===== config.mk =====
export PLATFORM = ihp-sg13g2
export DESIGN_NAME = coherence_control
export DESIGN_NICKNAME = d
export VERILOG_FILES = /design/src/rtl/cpu_types_pkg.sv /design/src/rtl/coherence_control_rr_arbiter.sv /design/src/rtl/coherence_control.sv
export SDC_FILE = /design/constraint.sdc
export NUM_CORES = 1
export LEC_CHECK = 0
export BUFFER_PORTS_ARGS = -buffer_cell sg13g2_buf_2
export CAP_MARGIN = 40
export CORE_AREA = 18 18 137 187
export CTS_CLUSTER_DIAMETER = 100
export DETAILED_ROUTE_END_ITERATION = 8
export DIE_AREA = 0 0 155 205
export PLACE_DENSITY = 0.79
export SKIP_CTS_REPAIR_TIMING = 1
export SYNTH_ARGS = -nofsm -noshare
export SYNTH_HDL_FRONTEND = slang
export SYNTH_HIERARCHICAL = 1
export SYNTH_SLANG_ARGS = --single-unit

===== constraint.sdc =====
create_clock -name CLK -period 1.6 [get_ports CLK]
set_clock_uncertainty 0.2 [all_clocks]
set_input_delay 0.32 -clock CLK [delete_from_list [all_inputs] [get_ports CLK]]
set_output_delay 0.32 -clock CLK [all_outputs]
set_load 0.01 [all_outputs]

===== src/rtl/cpu_types_pkg.sv =====
// Shared types for the memory subsystem: RAM handshake state, data word and the
// coherence controller FSM encoding.
package cpu_types_pkg;

    typedef enum logic [1:0] {FREE, BUSY, ACCESS, ERROR} ramstate_t;

    typedef logic [31:0] word_t;

    typedef enum logic [2:0] {IDLE, ARB, SNOOP, C2C, LOAD, WB, IFETCH} cc_state_t;

    // Index width that stays at least one bit for single-entry ranges.
    function automatic int idx_w(input int n);
        return (n > 1) ? $clog2(n) : 1;
    endfunction

endpackage


===== src/rtl/coherence_control_rr_arbiter.sv =====
// Combinational round-robin picker: first requester at or after ptr, wrapping.
module rr_arbiter
    import cpu_types_pkg::*;
#(
    parameter int N  = 2,
    parameter int PW = idx_w(N)
) (
    input  logic [N-1:0]  req,
    input  logic [PW-1:0] ptr,
    output logic [PW-1:0] gnt_idx,
    output logic          gnt_valid
);

    int idx;

    // Walk offsets from the far end so the closest requester to ptr wins last.
    always_comb begin
        gnt_idx   = '0;
        gnt_valid = 1'b0;
        idx       = 0;
        for (int k = N - 1; k >= 0; k--) begin
            idx = int'(ptr) + k;
            if (idx >= N) begin
                idx = idx - N;
            end
            if (req[idx]) begin
                gnt_idx   = PW'(idx);
                gnt_valid = 1'b1;
            end
        end
    end

endmodule


===== src/rtl/coherence_control.sv =====
// Shared-RAM arbiter for CPUS cores with MSI snooping between dcaches; block
// transfers are served from RAM or forwarded cache-to-cache from a dirty owner.
module coherence_control
    import cpu_types_pkg::*;
#(
    parameter int CPUS        = 2,
    parameter int WORD_W      = 32,
    parameter int ADDR_W      = 32,
    parameter int BLOCK_WORDS = 2
) (
    input  logic                          CLK,
    input  logic                          RST,
    input  logic [CPUS-1:0]               iREN,
    input  logic [CPUS-1:0][ADDR_W-1:0]   iaddr,
    output logic [CPUS-1:0]               iwait,
    output logic [CPUS-1:0][WORD_W-1:0]   iload,
    input  logic [CPUS-1:0]               dREN,
    input  logic [CPUS-1:0]               dWEN,
    input  logic [CPUS-1:0][ADDR_W-1:0]   daddr,
    input  logic [CPUS-1:0][WORD_W-1:0]   dstore,
    output logic [CPUS-1:0]               dwait,
    output logic [CPUS-1:0][WORD_W-1:0]   dload,
    input  logic [CPUS-1:0]               cctrans,
    input  logic [CPUS-1:0]               ccwrite,
    input  logic [CPUS-1:0]               ccdirty,
    output logic [CPUS-1:0]               ccwait,
    output logic [CPUS-1:0]               ccinv,
    output logic [ADDR_W-1:0]             ccsnoopaddr,
    output logic                          ramREN,
    output logic                          ramWEN,
    output logic [ADDR_W-1:0]             ramaddr,
    output logic [WORD_W-1:0]             ramstore,
    input  logic [WORD_W-1:0]             ramload,
    input  ramstate_t                     ramstate
);

    localparam int GW  = idx_w(CPUS);
    localparam int WCW = idx_w(BLOCK_WORDS);

    cc_state_t       state_q, state_d;
    logic [GW-1:0]   gnt_q, gnt_d, rr_q, rr_d, snp_q, snp_d;
    logic [WCW-1:0]  wcnt_q, wcnt_d;
    logic            sphase_q, sphase_d;
    logic [CPUS-1:0] ccwait_q, ccwait_d, ccinv_q, ccinv_d;
    logic            ramren_q, ramren_d, ramwen_q, ramwen_d;

    logic [CPUS-1:0] dreq, dirty_mask, dgrant;
    logic [GW-1:0]   dirty_idx, d_idx, i_idx;
    logic            d_vld, i_vld, xfer_done, ram_acc;

    assign dreq    = dREN | dWEN;
    assign ram_acc = (ramstate == ACCESS);

    rr_arbiter #(.N(CPUS), .PW(GW)) u_darb (
        .req      (dreq),
        .ptr      (rr_q),
        .gnt_idx  (d_idx),
        .gnt_valid(d_vld)
    );

    rr_arbiter #(.N(CPUS), .PW(GW)) u_iarb (
        .req      (iREN),
        .ptr      (rr_q),
        .gnt_idx  (i_idx),
        .gnt_valid(i_vld)
    );

    // The requester itself is never a valid supplier of its own miss.
    always_comb begin
        dirty_mask = '0;
        dirty_idx  = '0;
        for (int j = 0; j < CPUS; j++) begin
            dirty_mask[j] = ccdirty[j] && (GW'(j) != gnt_q);
        end
        for (int j = CPUS - 1; j >= 0; j--) begin
            if (dirty_mask[j]) begin
                dirty_idx = GW'(j);
            end
        end
    end

    always_comb begin
        state_d   = state_q;
        gnt_d     = gnt_q;
        rr_d      = rr_q;
        wcnt_d    = wcnt_q;
        snp_d     = snp_q;
        sphase_d  = 1'b0;
        xfer_done = 1'b0;
        case (state_q)
            IDLE: begin
                if ((|dreq) || (|iREN)) begin
                    state_d = ARB;
                end
            end
            ARB: begin
                if (d_vld) begin
                    gnt_d = d_idx;
                    if (dWEN[d_idx] && !cctrans[d_idx]) begin
                        state_d = WB;
                    end else if (cctrans[d_idx] && (CPUS > 1)) begin
                        state_d = SNOOP;
                    end else begin
                        state_d = LOAD;
                    end
                end else if (i_vld) begin
                    gnt_d   = i_idx;
                    state_d = IFETCH;
                end else begin
                    state_d = IDLE;
                end
            end
            SNOOP: begin
                if (!sphase_q) begin
                    sphase_d = 1'b1;
                end else if (|dirty_mask) begin
                    snp_d   = dirty_idx;
                    state_d = C2C;
                end else begin
                    state_d = LOAD;
                end
            end
            C2C, LOAD, WB: begin
                if (ram_acc) begin
                    if (wcnt_q == WCW'(BLOCK_WORDS - 1)) begin
                        xfer_done = 1'b1;
                    end else begin
                        wcnt_d = wcnt_q + 1'b1;
                    end
                end
            end
            IFETCH: begin
                xfer_done = ram_acc;
            end
            default: state_d = IDLE;
        endcase
        if (xfer_done) begin
            state_d = IDLE;
            wcnt_d  = '0;
            rr_d    = (gnt_q == GW'(CPUS - 1)) ? '0 : gnt_q + 1'b1;
        end
    end

    // Strobes are decoded from the next state so they leave the flops glitch-free.
    always_comb begin
        ramren_d = (state_d == LOAD) || (state_d == IFETCH);
        ramwen_d = (state_d == WB) || (state_d == C2C);
        ccwait_d = '0;
        ccinv_d  = '0;
        for (int j = 0; j < CPUS; j++) begin
            if (state_d == SNOOP) begin
                ccwait_d[j] = (GW'(j) != gnt_d);
                ccinv_d[j]  = (GW'(j) != gnt_d) && ccwrite[gnt_d];
            end else if (state_d == C2C) begin
                ccwait_d[j] = (GW'(j) == snp_d);
            end
        end
    end

    always_ff @(posedge CLK or posedge RST) begin
        if (RST) begin
            state_q  <= IDLE;
            gnt_q    <= '0;
            rr_q     <= '0;
            wcnt_q   <= '0;
            snp_q    <= '0;
            sphase_q <= 1'b0;
            ccwait_q <= '0;
            ccinv_q  <= '0;
            ramren_q <= 1'b0;
            ramwen_q <= 1'b0;
        end else begin
            state_q  <= state_d;
            gnt_q    <= gnt_d;
            rr_q     <= rr_d;
            wcnt_q   <= wcnt_d;
            snp_q    <= snp_d;
            sphase_q <= sphase_d;
            ccwait_q <= ccwait_d;
            ccinv_q  <= ccinv_d;
            ramren_q <= ramren_d;
            ramwen_q <= ramwen_d;
        end
    end

    assign ramREN      = ramren_q;
    assign ramWEN      = ramwen_q;
    assign ccwait      = ccwait_q;
    assign ccinv       = ccinv_q;
    assign ccsnoopaddr = (state_q == SNOOP) ? daddr[gnt_q] : '0;

    always_comb begin
        ramaddr  = '0;
        ramstore = '0;
        case (state_q)
            LOAD:    ramaddr = daddr[gnt_q];
            IFETCH:  ramaddr = iaddr[gnt_q];
            WB: begin
                ramaddr  = daddr[gnt_q];
                ramstore = dstore[gnt_q];
            end
            C2C: begin
                ramaddr  = daddr[snp_q];
                ramstore = dstore[snp_q];
            end
            default: ;
        endcase
    end

    for (genvar gi = 0; gi < CPUS; gi++) begin : g_core
        logic is_gnt;
        assign is_gnt      = (gnt_q == GW'(gi));
        assign dgrant[gi]  = (is_gnt && (state_q inside {LOAD, WB, C2C}))
                           || ((state_q == C2C) && (snp_q == GW'(gi)));
        assign dwait[gi]   = dreq[gi] & ~(dgrant[gi] & ram_acc);
        assign iwait[gi]   = iREN[gi] & ~(is_gnt && (state_q == IFETCH) && ram_acc);
        assign dload[gi]   = !is_gnt            ? '0 :
                             (state_q == LOAD)  ? ramload :
                             (state_q == C2C)   ? dstore[snp_q] : '0;
        assign iload[gi]   = (is_gnt && (state_q == IFETCH)) ? ramload : '0;
    end

    // Requesters must hold their strobe until the final word is acknowledged.
    a_dreq_held: assert property (@(posedge CLK) disable iff (RST)
        (state_q inside {SNOOP, C2C, LOAD, WB}) |-> dreq[gnt_q]);
    a_ireq_held: assert property (@(posedge CLK) disable iff (RST)
        (state_q == IFETCH) |-> iREN[gnt_q]);

endmodule


== Word level (Yosys, flattened, before mapping) ==
Index checks and enable logic that the tools add are counted.
Word-level totals
  flip-flop bits (word level): 14
  input port bits: 240
  output and inout bits: 234
  logic and storage cells: 160
Operators by class
  eq/ne operators: 12
  multiplexer cells: 80
  add/subtract/negate cells: 5
  reductions and logical operators: 30
  bitwise operators: 15
  magnitude comparators: 8
Operators by type and width (count)
  32-bit 2-to-1 mux: 19
  32-bit case mux with 3 select lines: 1
  32-bit by 3-bit < comparator with 1-bit output (second input constant): 2
  32-bit case mux with 2 select lines: 1
  1-bit 2-to-1 mux: 49
  32-bit by 3-bit greater-or-equal comparator with 1-bit output (second input constant): 1
  32-bit by 3-bit subtractor with 32-bit output (second input constant): 1
  3-bit 2-to-1 mux: 8
  3-bit == test (second input constant): 6
  1-bit logical AND: 13
  3-bit by 2-bit == test with 1-bit output (second input constant): 4
  3-bit case mux with 4 select lines: 1
  1-bit by 2-bit < comparator with 1-bit output (second input constant): 4
  1-bit NOT: 8
  2-bit OR reduction: 4
  1-bit bitwise AND: 6
  1-bit logical OR: 5
  2-bit nonzero test: 2
  4-bit OR reduction: 1
  3-bit by 1-bit == test with 1-bit output (second input constant): 1
  3-bit zero test: 1
  3-bit nonzero test: 1
  3-bit OR reduction: 1
  1-bit by 2-bit subtractor with 3-bit output (second input constant): 1
  8 further kinds: 9

== Logic depth before layout (Yosys ltp) ==
Gate-level depths: netlist (run 1).
  depth in word-level cells: 19
  mapped depth: 10
  mapped depth without buffers: 10

== Modules after synthesis ==
Netlist (run 1), hierarchy kept.
By module, submodules not included
  coherence_control: cells each 656, seq. area each 685.8 um2, area each 6711.4 um2, instances 1
  rr_arbiter: cells each 3, seq. area each 0.0 um2, area each 27.2 um2, instances 2

== Worst setup path after synthesis (run 1) ==
OpenSTA, ideal clock, no wires.
  kind: input -> register
  from: in dWEN[0]
  to: reg ramwen_q, in the netlist ramWEN
  required time: 1.277 ns
  path buffers: 1
  stages on the path: 10
  setup time: 0.123 ns
  data arrival time: 1.227 ns
  setup slack: 0.050 ns
  cell sequence: nor2_2 > inv_1 > nand2b_1 > and2_1 > mux2_1 > nor4_2 > or3_1 > buf_2 > nand2b_1 > a21oi_1
On the way
  longest elaborated chain between the ends: 16
  elaborated cells on any way between the ends: 28
  those cells by class: eq/ne: 2; mux: 20; bitwise: 1; reduce/logical: 5
Ends and longest elaborated chain
  start, declared: RTL line coherence_control.sv:18  | input logic [CPUS-1:0] dWEN,
  2-bit OR *: RTL line coherence_control.sv:51  | assign dreq = dREN | dWEN;
  named net dreq[0]: RTL line coherence_control.sv:47  | logic [CPUS-1:0] dreq, dirty_mask, dgrant;
  1-bit 2-to-1 mux (not written as such) (3 in series): RTL line coherence_control_rr_arbiter.sv:26  | if (req[idx]) begin
  1-bit 2-to-1 mux: RTL line coherence_control_rr_arbiter.sv:26
  1-bit 2-to-1 mux *: RTL line coherence_control_rr_arbiter.sv:26
  named net d_idx: RTL line coherence_control.sv:48  | logic [GW-1:0] dirty_idx, d_idx, i_idx;
  1-bit 2-to-1 mux (not written as such) (2 in series): RTL line coherence_control.sv:99, coherence_control.sv:101
  1-bit zero test: RTL line coherence_control.sv:99  | if (dWEN[d_idx] && !cctrans[d_idx]) begin
  1-bit logical AND: RTL line coherence_control.sv:99
  3-bit 2-to-1 mux *: RTL line coherence_control.sv:99
  3-bit 2-to-1 mux *: RTL line coherence_control.sv:97  | if (d_vld) begin
  3-bit case mux with 4 select lines *: RTL line coherence_control.sv:90  | case (state_q)
  3-bit 2-to-1 mux *: RTL line coherence_control.sv:137  | if (xfer_done) begin
  3-bit == test / 3-bit by 2-bit == test with 1-bit output (equally long branches): RTL line coherence_control.sv:147  | ramwen_d = (state_d == WB) || (state_d == C2C);
  1-bit logical OR *: RTL line coherence_control.sv:147
  named net ramwen_d: RTL line coherence_control.sv:45  | logic ramren_q, ramren_d, ramwen_q, ramwen_d;
  end signal, assigned: RTL line coherence_control.sv:182  | ramwen_q <= ramwen_d;
  end, declared: RTL line coherence_control.sv:45
The timed path passes the listed nets; every way through them passes the cells marked *. The select of a mux whose other input is x is not followed.
A chain may end at the register's enable or synchronous reset.

== Worst setup path after layout (run 1) ==
  from: reg state_q[0]
  to: out ramaddr[9]
On the way
  longest elaborated chain between the ends: 3
  elaborated cells on any way between the ends: 6
  those cells by class: eq/ne: 4; mux: 1; reduce/logical: 1
Ends and longest elaborated chain
  start, declared: RTL line coherence_control.sv:40  | cc_state_t state_q, state_d;
  start signal, assigned: RTL line coherence_control.sv:173  | state_q <= state_d;
  3-bit == test: RTL line coherence_control.sv:195  | case (state_q)
  2-bit OR reduction (no line)
  32-bit case mux with 3 select lines *: RTL line coherence_control.sv:195
  end, declared: RTL line coherence_control.sv:31  | output logic [ADDR_W-1:0] ramaddr,
Mark *: on every way between the ends. The rest lies on a longest branch, timed or not.

==> flow_results.org, run 1 <==
** Outcome
- The run finished, with violations left.
- The checks that failed: setup timing.

** Final layout
- Post-layout net count :: 1,468
- The post-route netlist has 53.75% of its cells at a drive strength greater than 1.
- From synthesis to final layout, the design area changed by 100.1%.
- Post-route non-filler standard cell count :: 1,226
- Cells fill 68.70% of the core in the end.
- Number of diodes :: 0
- The filler cells instantiated in the layout total 1,022.

** Synthesis
- Synthesis handed over a netlist of 662 instances.
- XOR/XNOR share of the synthesized area :: 0%
- After synthesis, the mean cell area works out to 10.23 um^2.
- The mapped netlist covers 6770 um^2.
- Of the total synthesized cell area, the portion taken by AND, OR, NAND and NOR gates is 43.82%.
- Sequential-to-total area share from yosys stat :: 10.14%
- Synthesis instantiated 32 different standard cells from the library.
- The synthesized netlist devotes 23.46% of its cell area to compound gates.
- By area, the combinational part of the netlist is dominated by simple AND/OR/NAND/NOR gates.
- Counting flops and latches in the post-synthesis netlist gives 14.
- YS warnings :: 5
- Syn Nets :: 902
- Multiplexer cells account for 9.654% of the synthesized area.

** Critical path
- The largest single stage delay on the critical path is 180 ps.
- The startpoint identified for the worst register-to-register timing path is state_q[0].
- Highest-delay cell along the critical path :: sg13g2_dfrbpq_2
- Series of cell instances along the critical path :: nand2b_2 > or2_1 > nor2_2 > buf_8 > buf_2 > a22oi_1 > nand3_1 > buf_2
- Setup Crit Path Kind :: reg2out
- Counting stages on the worst path, the most repeated cell is sg13g2_buf_2.
- Following the worst setup path forward leads to its endpoint at ramaddr[9].
- In this run the worst path has a maximum fanout of 8.
- In this run the critical register-to-register path is captured at ccinv[0].
- The number of cells on the worst reg-to-reg path is 9.
- R2R Setup Slk :: 60 ps
- At the worst endpoint, the required time is 1080 ps.
- Critical Path Start :: state_q[0]
- Critical Path Start Type :: flop
- The worst setup path is captured at a primary output.
- WP data arrival :: 1160 ps

** Timing
- The worst path uses 105.1% of the clock period.
- Least-Margin Pin Slew :: 258.7 ps
- Crit path time final :: 1682 ps
- Worst-case headroom to the max-slew limit :: 89.68%
- Unrepaired setup endpoints after global routing :: yes
- Max-fanout violation count :: 0
- Number of slew-limit violations in the final report :: 0
- The count of endpoints failing hold in the final timing report was 0.
- Final worst slack :: -81.77 ps
- Timing would allow up to 0.5946 GHz.
- Total setup violations reported at the end of the flow :: 144

** Floorplanning
- In this run the standard cell core region covers 19,720 um^2.
- Num ports :: 474
- In this run the horizontal extent of the chip is 155 um.
- The floorplan step defined a die boundary enclosing 31,780 um^2.
- Cell Rows :: 44
- The die is 205 um tall.
- Across the placement rows, the number of tap cells is 0.
- For this configuration, the core starts out at a cell density of 34.33%.

** Placed design
- Final weighted congestion of routability-driven global placement :: 0.6360
- After detailed placement, the design holds a cell count of 1,197.
- IO Port Bufs :: 473
- The wire-length estimate of the detail-placed layout is 31.48 mm.

** Routing
- Starting DRC count in detailed routing :: 584
- The routed design uses 16.79 mm of Metal3 wire.
- For this run, design rule violations remaining after detail routing come to 0.
- Avg Vias per Cell :: 5.792
- Total detailed-routing wirelength :: 37.36 mm
- Remaining antenna violation count :: 0
- The first TritonRoute pass finished after 5 iterations.
- After detailed routing, the wire length on Metal2 is 17.89 mm.
- For this block, the via count after detailed routing is 7,101.
- Wire segments on Metal4 add up to 2.646 mm in the final route.
- After detailed routing, the average wire length per cell comes to 30.47 um.

** Power and ir drop
- Standby leakage power :: 0.5334 uW
- The worst-case IR drop observed on VDD is 8433 uV.
- Pwr dens :: 519.5 nW/um^2

** Clock tree
- Clock-pin slew on the worst setup and hold paths :: 30 ps
- TritonCTS built the clock tree.
- Clock tree synthesis selected as its root buffer the cell sg13g2_buf_8.
- In this run the number of H-tree levels came out at 1.
- Counting every sink on the clock net gives 14.
- Buffers inserted during clock tree synthesis total 3.
- For the worst-skew pair, the clock arrives at the later sink with an insertion delay of 130 ps.
- The clock passes through at most 2 buffers.

** GRT
- Maximum number of pins on one net before global-route repair :: 9
- The first global-routing pass estimated 49.51 mm of wire.
- The via count of the first global-routing pass is 6,394.
- Summed over all layers, the global routing overflow is 0.
- Global routing used 14.02% of the available tracks.
- Initial antenna violation count :: 0

** Run
- Number of max-capacitance violations reported :: 0

** Min path
- In this run the worst hold path is classified as reg2reg.
- The worst hold path begins at sphase_q.
==> registers in the layout, summed over array words and instances (netlist names) <==
signal         count
ramREN             1
ccinv              2
ccwait             2
g_core.is_gnt      1
wcnt_q             1
sphase_q           1
snp_q              1
state_q            3
ramWEN             1
rr_q               1
==> cells by family (layout without fill, tap and decap cells) <==
group	Yosys count	in the layout
multiplexers	36	36
AO/OA/AOI/OAI	153	153
AND/OR/NAND/NOR	352	352
flip-flops	14	14
buffers and inverters	107	671
==> final cells by class <==
| cell class | instances | area (um^2) | share of cell area [%] |
|---|---|---|---|
| clock buffers | 3 | 70.76 | 0.5224 |
| multi-input cells | 541 | 5416 | 39.98 |
| repair buffers | 625 | 7122 | 52.57 |
| inverters | 43 | 243.1 | 1.795 |
| flip-flops and latches | 14 | 694.9 | 5.130 |
==> routing by layer <==
metal	vias up	share of wire, %	track usage, %
Metal1	3380	-	-
Metal2	3313	48	34.49
Metal3	406	45	22.53
Metal4	2	7.1	0.3860
Metal5	-	0.083	0
==> through the flow <==
stage | total power (uW) | cell area (um^2) | hold WS, ps | setup TNS (ps) | worst slack (ps)
floorplan | 3167 | 6770 | 47.15 | 0 | 49.52
CTS | 5652 | 11860 | 85.88 | -24490 | -213.2
global route | 7435 | 13550 | 104.5 | -17450 | -181.5
finish | 7037 | 13550 | 92.96 | -3396 | -81.77
global placement | 5376 | 11790 | 63.53 | -695.6 | -50.45
detailed placement | 5422 | 11790 | 76.61 | -1843 | -103.8
==> placed cells by master, fill, tap and decap left out, types with 20 or more instances in the layout <==
master	count
sg13g2_nand3_1	34
sg13g2_buf_1	50
sg13g2_and2_1	98
sg13g2_nor2_1	91
sg13g2_buf_16	20
sg13g2_buf_2	495
sg13g2_inv_1	40
sg13g2_mux2_1	36
sg13g2_buf_8	57
sg13g2_a21oi_1	40
sg13g2_nand2_1	43
sg13g2_nor2_2	21
sg13g2_nand2_2	32
sg13g2_a22oi_1	99
==> how the worst min path moves through the flow <==
stage	end	slack, ps	depth (start not counted)
global route	sphase_q	100	1
floorplan	sphase_q	50	1
detailed placement	sphase_q	80	1
CTS	sphase_q	90	1
global placement	sphase_q	60	1
finish	sphase_q	90	1
==> report_power, final <==
part / internal (uW) / switching, uW
Combinational: 3160 / 2940
Clock: 138 / 76.1
Sequential: 653 / 72.9
==> worst max-delay path, delay by kind of cell (launching register included) <==
family | cells | cell delay (ps)
flip-flops | 1 | 180
AO/OA/AOI/OAI | 1 | 120
buffers and inverters | 3 | 310
AND/OR/NAND/NOR | 4 | 410
==> cell usage after synthesis <==
library cell / number / area, um^2
sg13g2_o21ai_1: 6 / 54.43
sg13g2_nor2_1: 109 / 791.1
sg13g2_and3_1: 1 / 12.70
sg13g2_and2_1: 99 / 898.1
sg13g2_nor3_1: 1 / 9.072
sg13g2_a21oi_2: 3 / 43.55
sg13g2_nand4_1: 1 / 10.89
sg13g2_nand2_1: 73 / 529.8
sg13g2_nand2b_2: 3 / 43.55
sg13g2_buf_8: 3 / 70.76
sg13g2_buf_2: 26 / 235.9
sg13g2_inv_4: 1 / 10.89
sg13g2_nor3_2: 2 / 32.66
sg13g2_nand2_2: 2 / 21.77
sg13g2_a21oi_1: 43 / 390.1
sg13g2_buf_16: 1 / 45.36
sg13g2_nor2b_1: 3 / 27.22
sg13g2_or3_1: 3 / 38.10
sg13g2_nand2b_1: 8 / 72.58
sg13g2_or2_1: 5 / 45.36
sg13g2_nor4_2: 3 / 65.32
sg13g2_nand3b_1: 1 / 12.70
sg13g2_nor2b_2: 1 / 12.70
sg13g2_buf_4: 5 / 72.58
sg13g2_buf_1: 29 / 210.5
sg13g2_mux2_1: 36 / 653.2
sg13g2_nor2_2: 3 / 32.66
sg13g2_nand3_1: 34 / 308.4
sg13g2_a21o_1: 2 / 25.40
sg13g2_inv_1: 42 / 228.6
sg13g2_dfrbpq_1: 14 / 685.8
sg13g2_a22oi_1: 99 / 1074
(Power assumes the default switching activity.)
==> run 2, diff against run 1 <==
TNS_END_PERCENT = 10   (was unset)
==> flow_results.org, run 2 (synthesized netlist as in run 1, its figures left out) <==
** Power and ir drop
- Peak ir drop on the vdd network :: 10,480 uV (+24%)
- Pwr dens :: 498.7 nW/um^2 (-4.0%)
- The switching fraction of total power came to 46.30% (+2.4 points).
- The clock share of power came to 3.4% (+0.4 points).
- Switching power summed over all nets :: 2887 uW (-6.5%)
- Combinational Power Share :: 84.9% (-1.7 points)
- Sequential Power Share :: 11.7% (+1.4 points)
- Internal power :: 3347 uW (-15%)
- The total leakage power was 0.5550 uW (+4.1%).

** Clock tree
- Clock latency on the worst-skew pair :: 130 ps (about the same)
- TritonCTS built the clock tree.
- Number of H-tree levels :: 1 (unchanged)
- CTS Buf Count :: 3 (unchanged)
- Clock net sink count :: 14 (unchanged)
- The worst-case clock buffer depth is 2 (unchanged).
- Clock-pin slew on the worst setup and hold paths :: 30 ps (about the same)
- CTS root buffer :: sg13g2_buf_8

** Placed design
- Pre-CTS setup slack :: -103.8 ps (unchanged)
- Final weighted congestion of routability-driven global placement :: 0.6360 (unchanged)
- The total half-perimeter wirelength after legalization and detailed placement was 31.48 mm (unchanged).
- IO Port Bufs :: 473 (unchanged)

** Routing
- Total iterations of the first detailed-routing run :: 5 (unchanged)
- WL per Instance :: 29.77 um (-2.3%)
- Total detailed-routing wirelength :: 36.06 mm (-3.5%)
- The total vias in the final route came to 6,873 (-3.2%).
- Post-detailed-route DRC marker count :: 0 (unchanged)
- The total length of routed Metal3 wires was 16.74 mm (-0.28%).
- Starting DRC count in detailed routing :: 536 (-8.2%)
- The length of routed wiring on Metal2 was 17.25 mm (-3.6%).
- Avg Vias per Cell :: 5.675 (-2.0%)
- The number of routed nets with antenna violations is 0 (unchanged).
- Metal4 wire len :: 2.069 mm (-22%)

** Final layout
- The ratio of cells with drive above 1 in the final layout was 50.78% (-3.0 points).
- Top reg by flops :: state_q
- Most common library cell in the layout ignoring fill and taps :: sg13g2_buf_2
- The area occupied by registers is 694.9 um^2 (unchanged).
- Synth-to-layout area growth :: 84.67%
- Post-layout net count :: 1,453 (-1.0%)
- Multi-input logic area :: 5302 um^2 (-2.1%)
- In the layout the commonest cells are sg13g2_buf_2, sg13g2_a22oi_1, sg13g2_nor2_1, sg13g2_and2_1, sg13g2_nand2_1.
- The number of fill cells came to 1,151 (+13%).
- Max FFs per register :: 3 (unchanged)
- Number of diodes :: 0 (unchanged)
- The final core utilization came to 63.40% (-5.3 points).

** Critical path
- Critical Path Start Type :: flop
- Cell family contributing the most delay on the critical path :: simple AND/OR/NAND/NOR gates
- Highest-delay cell along the critical path :: sg13g2_dfrbpq_2
- The critical path in this run is classified as reg2out.
- The maximum fanout along the worst path is 8 (unchanged).
- Max stage delay on crit path :: 210 ps (+30 ps)
- The critical path required time is 1080 ps (about the same).
- The critical path arrival came to 1190 ps (+30 ps).
- Worst path bufs/invs :: 3 (unchanged)
- The signal on the critical path passes through nor2b_2 > buf_2 > nand2_2 > nand2_2 > buf_2 > nand2_2 > nand3_1 > buf_2.
- The worst setup path is captured at a primary output.

** Outcome
- Violated checks :: setup timing
- Status :: finished, violations left

** GRT
- Via count of the first global-routing pass :: 6,394 (unchanged)
- Initial antenna violation count :: 0 (unchanged)
- Global-route usage over all layers :: 14.02% (unchanged)
- Maximum number of pins on one net before global-route repair :: 9 (unchanged)
- First-pass GRT wire length :: 49.51 mm (unchanged)
- The global route total overflow was 0 (unchanged).

** Floorplanning
- The overall die area was 31,780 um^2 (unchanged).
- The vertical die dimension came to 205 um (unchanged).
- The overall die width is 155 um (unchanged).
- Number of well taps :: 0 (unchanged)
- Initial Util :: 34.33% (unchanged)
- Num ports :: 474 (unchanged)
- Cell Rows :: 44 (unchanged)
- The total core area came to 19,720 um^2 (unchanged).

** Timing
- Final worst slack :: -105.1 ps (-23.29 ps)
- The number of max-fanout violations in the final report is 0 (unchanged).
- The count of endpoints failing setup in the final report was 154 (+6.9%).
- The highest achievable clock rate came to 0.5865 GHz (-1.4%).
- Worst-case headroom to the max-slew limit :: 89.52% (-0.17 points)
- Crit path time final :: 1705 ps (+23.29 ps)
- Hold violation total from the final report :: 0 (unchanged)
- Number of slew-limit violations in the final report :: 0 (unchanged)
- The worst hold slack after final layout is 80.64 ps (-12.32 ps).
- Unrepaired setup endpoints after global routing :: yes
- The measured slew at the worst slew-check pin is 262.9 ps (+4.186 ps).
- Post-route fraction of the period consumed by the critical path :: 106.6% (+1.5 points)

** Run
- The number of max-cap violations came to 0 (unchanged).

** Min path
- The min-delay analysis places its worst path in the category reg2reg.
run 2: cell type report:
type / instances / share of cell area [%]
Clock buffer: 3 / 0.5660
Inverter: 43 / 1.930
Timing Repair Buffer: 610 / 49.54
Multi-Input combinational cell: 541 / 42.41
Sequential cell: 14 / 5.559
run 2: stage by stage:
| step | power [uW] | std cells | instance area [um^2] | TNS, ps |
|---|---|---|---|---|
| CTS | 5652 | 1200 | 11860 | -24490 |
| finish | 6234 | 1211 | 12500 | -4459 |
| floorplan | 3167 | 662 | 6770 | 0 |
| global placement | 5376 | 1197 | 11790 | -695.6 |
| detailed placement | 5422 | 1197 | 11790 | -1843 |
| global route | 6639 | 1211 | 12500 | -19100 |
run 2: path summary, 6_finish.rpt:
path,start,endpoint,slack [ps],cells past startpoint
setup / recovery,state_q[2],ramaddr[10],-110,8
hold / removal,sphase_q,sphase_q,80,1
setup reg to reg,state_q[2],ccinv[0],140,8
hold reg to reg,sphase_q,sphase_q,80,1
max in group asynchronous,RST,snp_q,680,3
min in group asynchronous,RST,ccwait[0],320,2
run 2: power by group through the flow:
| stage | sequential [uW] | combinational, uW | clock, uW |
|---|---|---|---|
| after CTS | 709 | 4730 | 215 |
| final | 726 | 5300 | 213 |
| after detailed placement | 713 | 4710 | 0 |
| after global placement | 708 | 4670 | 0 |
| after floorplan | 692 | 2480 | 0 |
| after global routing | 736 | 5670 | 228 |
run 2: per-layer routing:
metal / vias up / GRT usage [%] / share of wire [%]
Metal2: 3226 / 34.49 / 48
Metal3: 309 / 22.53 / 46
Metal1: 3338 / - / -
Metal4: 0 / 0.3860 / 5.7
Metal5: - / 0 / 0
==> run 3, diff against run 2 <==
SKIP_LAST_GASP = 1   (was unset)
==> flow_results.org, run 3 (synthesized netlist as in run 1, its figures left out) <==
** Outcome
- The run finished, with violations left.
- The final reports fail on setup timing.

** Floorplanning
- Placeable core area :: 19,720 um^2 (unchanged)
- The overall die area is 31,780 um^2 (unchanged).
- The placement row count came to 44 (unchanged).
- The number of ports placed on the die boundary is 474 (unchanged).
- The vertical die dimension was 205 um (unchanged).
- The number of tap cells inserted came to 0 (unchanged).
- Die width :: 155 um (unchanged)
- The starting density of the core came to 34.33% (unchanged).

** GRT
- The via count of the first global-routing pass is 6,394 (unchanged).
- The total global routing track utilization came to 14.02% (unchanged).
- Initial antenna violation count :: 0 (unchanged)
- The largest net degree at the start of global routing came to 9 (unchanged).
- The global route total overflow is 0 (unchanged).
- First-pass GRT wire length :: 49.51 mm (unchanged)

** Clock tree
- The worst-case clock buffer depth came to 2 (unchanged).
- In this run the clock root is driven by a sg13g2_buf_8.
- The CTS H-tree depth is 1 (unchanged).
- The insertion delay to the later sink of the worst-skew pair is 130 ps (about the same).
- The clock transition at the registers of the reported paths came to 30 ps (about the same).
- CTS Buf Count :: 3 (unchanged)
- The clock sink total is 14 (unchanged).
- TritonCTS built the clock tree.

** Routing
- The first-pass detailed-route iteration total was 4 (-1).
- Vias after detailed routing :: 6,852 (-0.31%)
- The detail-routed via count per cell came to 5.658 (-0.31%).
- Total detailed-routing wirelength :: 35.78 mm (-0.77%)
- The routed length per placed instance came to 29.55 um (-0.77%).
- Starting DRC count in detailed routing :: 525 (-2.1%)
- The DRC violation count after routing is 0 (unchanged).
- Remaining antenna violation count :: 0 (unchanged)

** Power and ir drop
- The clock share of power was 3.5% (about the same).
- Standby leakage power :: 0.5583 uW (+0.58%)
- The total power divided by cell area was 493.7 nW/um^2 (-1.0%).
- The internal power component was 3219 uW (-3.8%).
- The net switching power came to 2843 uW (-1.5%).
- The part of the total power dissipated in combinational logic was 84.6% (-0.3 points).
- Peak ir drop on the vdd network :: 7046 uV (-33%)
- The switching fraction of total power is 46.89% (+0.59 points).
- Sequential Power Share :: 11.9% (+0.2 points)

** Timing
- Final worst slack :: -97.11 ps (+7.950 ps)
- Max-fanout violation count :: 0 (unchanged)
- The worst hold slack after final layout is 93.22 ps (+12.58 ps).
- Number of slew-limit violations in the final report :: 0 (unchanged)
- The highest achievable clock rate was 0.5892 GHz (+0.47%).
- The measured slew at the worst slew-check pin came to 254.8 ps (-8.107 ps).
- Worst-case headroom to the max-slew limit :: 89.84% (+0.32 points)
- Hold violation total from the final report :: 0 (unchanged)
- The share of the clock period used by the worst path after layout is 106.1% (-0.50 points).
- Total setup violations reported at the end of the flow :: 187 (+21%)
- Unrepaired setup endpoints after global routing :: yes
- The time the worst path needs with I/O delays and setup was 1697 ps (-7.950 ps).

** Critical path
- The critical path required time is 1080 ps (about the same).
- The critical path is of the reg2out type.
- The setup slack on the worst flop-to-flop path is 80 ps (-60 ps).
- Crit Path Max Fanout :: 8 (unchanged)
- The number of cells on the worst reg-to-reg path was 7 (-1).
- The worst setup path is launched from a flop.
- Reg2reg end :: ccinv[0]
- WP data arrival :: 1180 ps (about the same)
- Critical register-to-register path startpoint :: g_core[1].is_gnt
- The worst setup path is captured at a primary output.

** Run
- Number of max-capacitance violations reported :: 0 (unchanged)

** Min path
- The path with the worst hold slack has its endpoint at sphase_q.
- The depth of the worst hold-timing path was 1 (unchanged).
- The path class of the tightest hold or removal check is reg2reg.
- Start point of the worst hold path :: sphase_q

** Final layout
- Synth-to-layout area growth :: 81.40%
- Number of diodes :: 0 (unchanged)
- The final cell area excluding filler cells came to 12,280 um^2 (-1.8%).
- Commonest cells after routing, fill and taps aside :: sg13g2_buf_2, sg13g2_nor2_1, sg13g2_a22oi_1, sg13g2_and2_1, sg13g2_nand2_1
- The ratio of cells with drive above 1 in the final layout is 48.55% (-2.2 points).
- The flip-flop count of the largest register after layout came to 3 (unchanged).
- Post-layout net count :: 1,453 (unchanged)
- Counting flops per register, the top entry is state_q.
- Most common library cell in the layout ignoring fill and taps :: sg13g2_buf_2

** Placed design
- The total half-perimeter wirelength after legalization and detailed placement was 31.48 mm (unchanged).
- The total placed instance area came to 11,790 um^2 (unchanged).
- Final weighted congestion of routability-driven global placement :: 0.6360 (unchanged)
- The number of port buffers came to 473 (unchanged).
## run 3: cell types whose count changed in the layout (fill, tap and decap cells not counted), moves of 4 or more
cell            before  now
sg13g2_nor2_1       98  102
sg13g2_buf_2       510  501
sg13g2_nand2_1      62   67
sg13g2_nand2_2      13    8
sg13g2_nor2_2       14   10
sg13g2_buf_1        48   63
## run 3: power by group through the flow
stage | registers, uW | clock network (uW) | logic (uW)
after floorplan | 692 | 0 | 2480
after global placement | 708 | 0 | 4670
after detailed placement | 713 | 0 | 4710
after CTS | 709 | 215 | 4730
after global routing | 734 | 228 | 5510
final | 723 | 212 | 5130
## run 3: worst max path at each step
stage | from | endpoint | slack, ps | cells after the start
after floorplan | dWEN[0] | ramWEN | 50 | 10
after global placement | state_q[0] | dload[57] | -50 | 8
after detailed placement | dWEN[0] | ccinv[0] | -100 | 11
after CTS | state_q[0] | dload[57] | -210 | 8
after global routing | state_q[0] | dload[13] | -150 | 8
final | state_q[2] | ramaddr[10] | -100 | 8
## run 3: stage by stage
step / setup TNS [ps] / power (uW) / setup WS, ps / utilization [%] / cells
3_3_place_gp: -695.6 / 5376 / -50.45 / 59.80 / 1197
5_1_grt: -22900 / 6470 / -148.7 / 62.27 / 1211
2_1_floorplan: 0 / 3167 / 49.52 / - / 662
6_report: -5527 / 6063 / -97.11 / 62.27 / 1211
4_1_cts: -24490 / 5652 / -213.2 / 60.16 / 1200
3_5_place_dp: -1843 / 5422 / -103.8 / 59.80 / 1197
## run 3: layout make-up
type	instances	area, um^2
timing repair buffer	610	6013
clock buffer	3	70.76
sequential	14	693.1
multi-input combinational	541	5262
fill	1183	7439
inverter	43	241.3
## run 3: worst max-delay path: stages, from the launching register on
cell and delay [ps]:
sg13g2_dfrbpq_2 210, sg13g2_nor2b_2 110, sg13g2_buf_2 90, sg13g2_nand2_2 40, sg13g2_nand2_2 180, sg13g2_buf_2 150, sg13g2_nand2_2 40, sg13g2_nand3_1 120
sg13g2_buf_2 130
## run 3: routing by layer
metal,wire [um],vias up,track usage (%)
Metal1,-,3343,-
Metal2,17400,3217,34.49
Metal3,16550,285,22.53
Metal4,1796,7,0.3860
Metal5,32,-,0
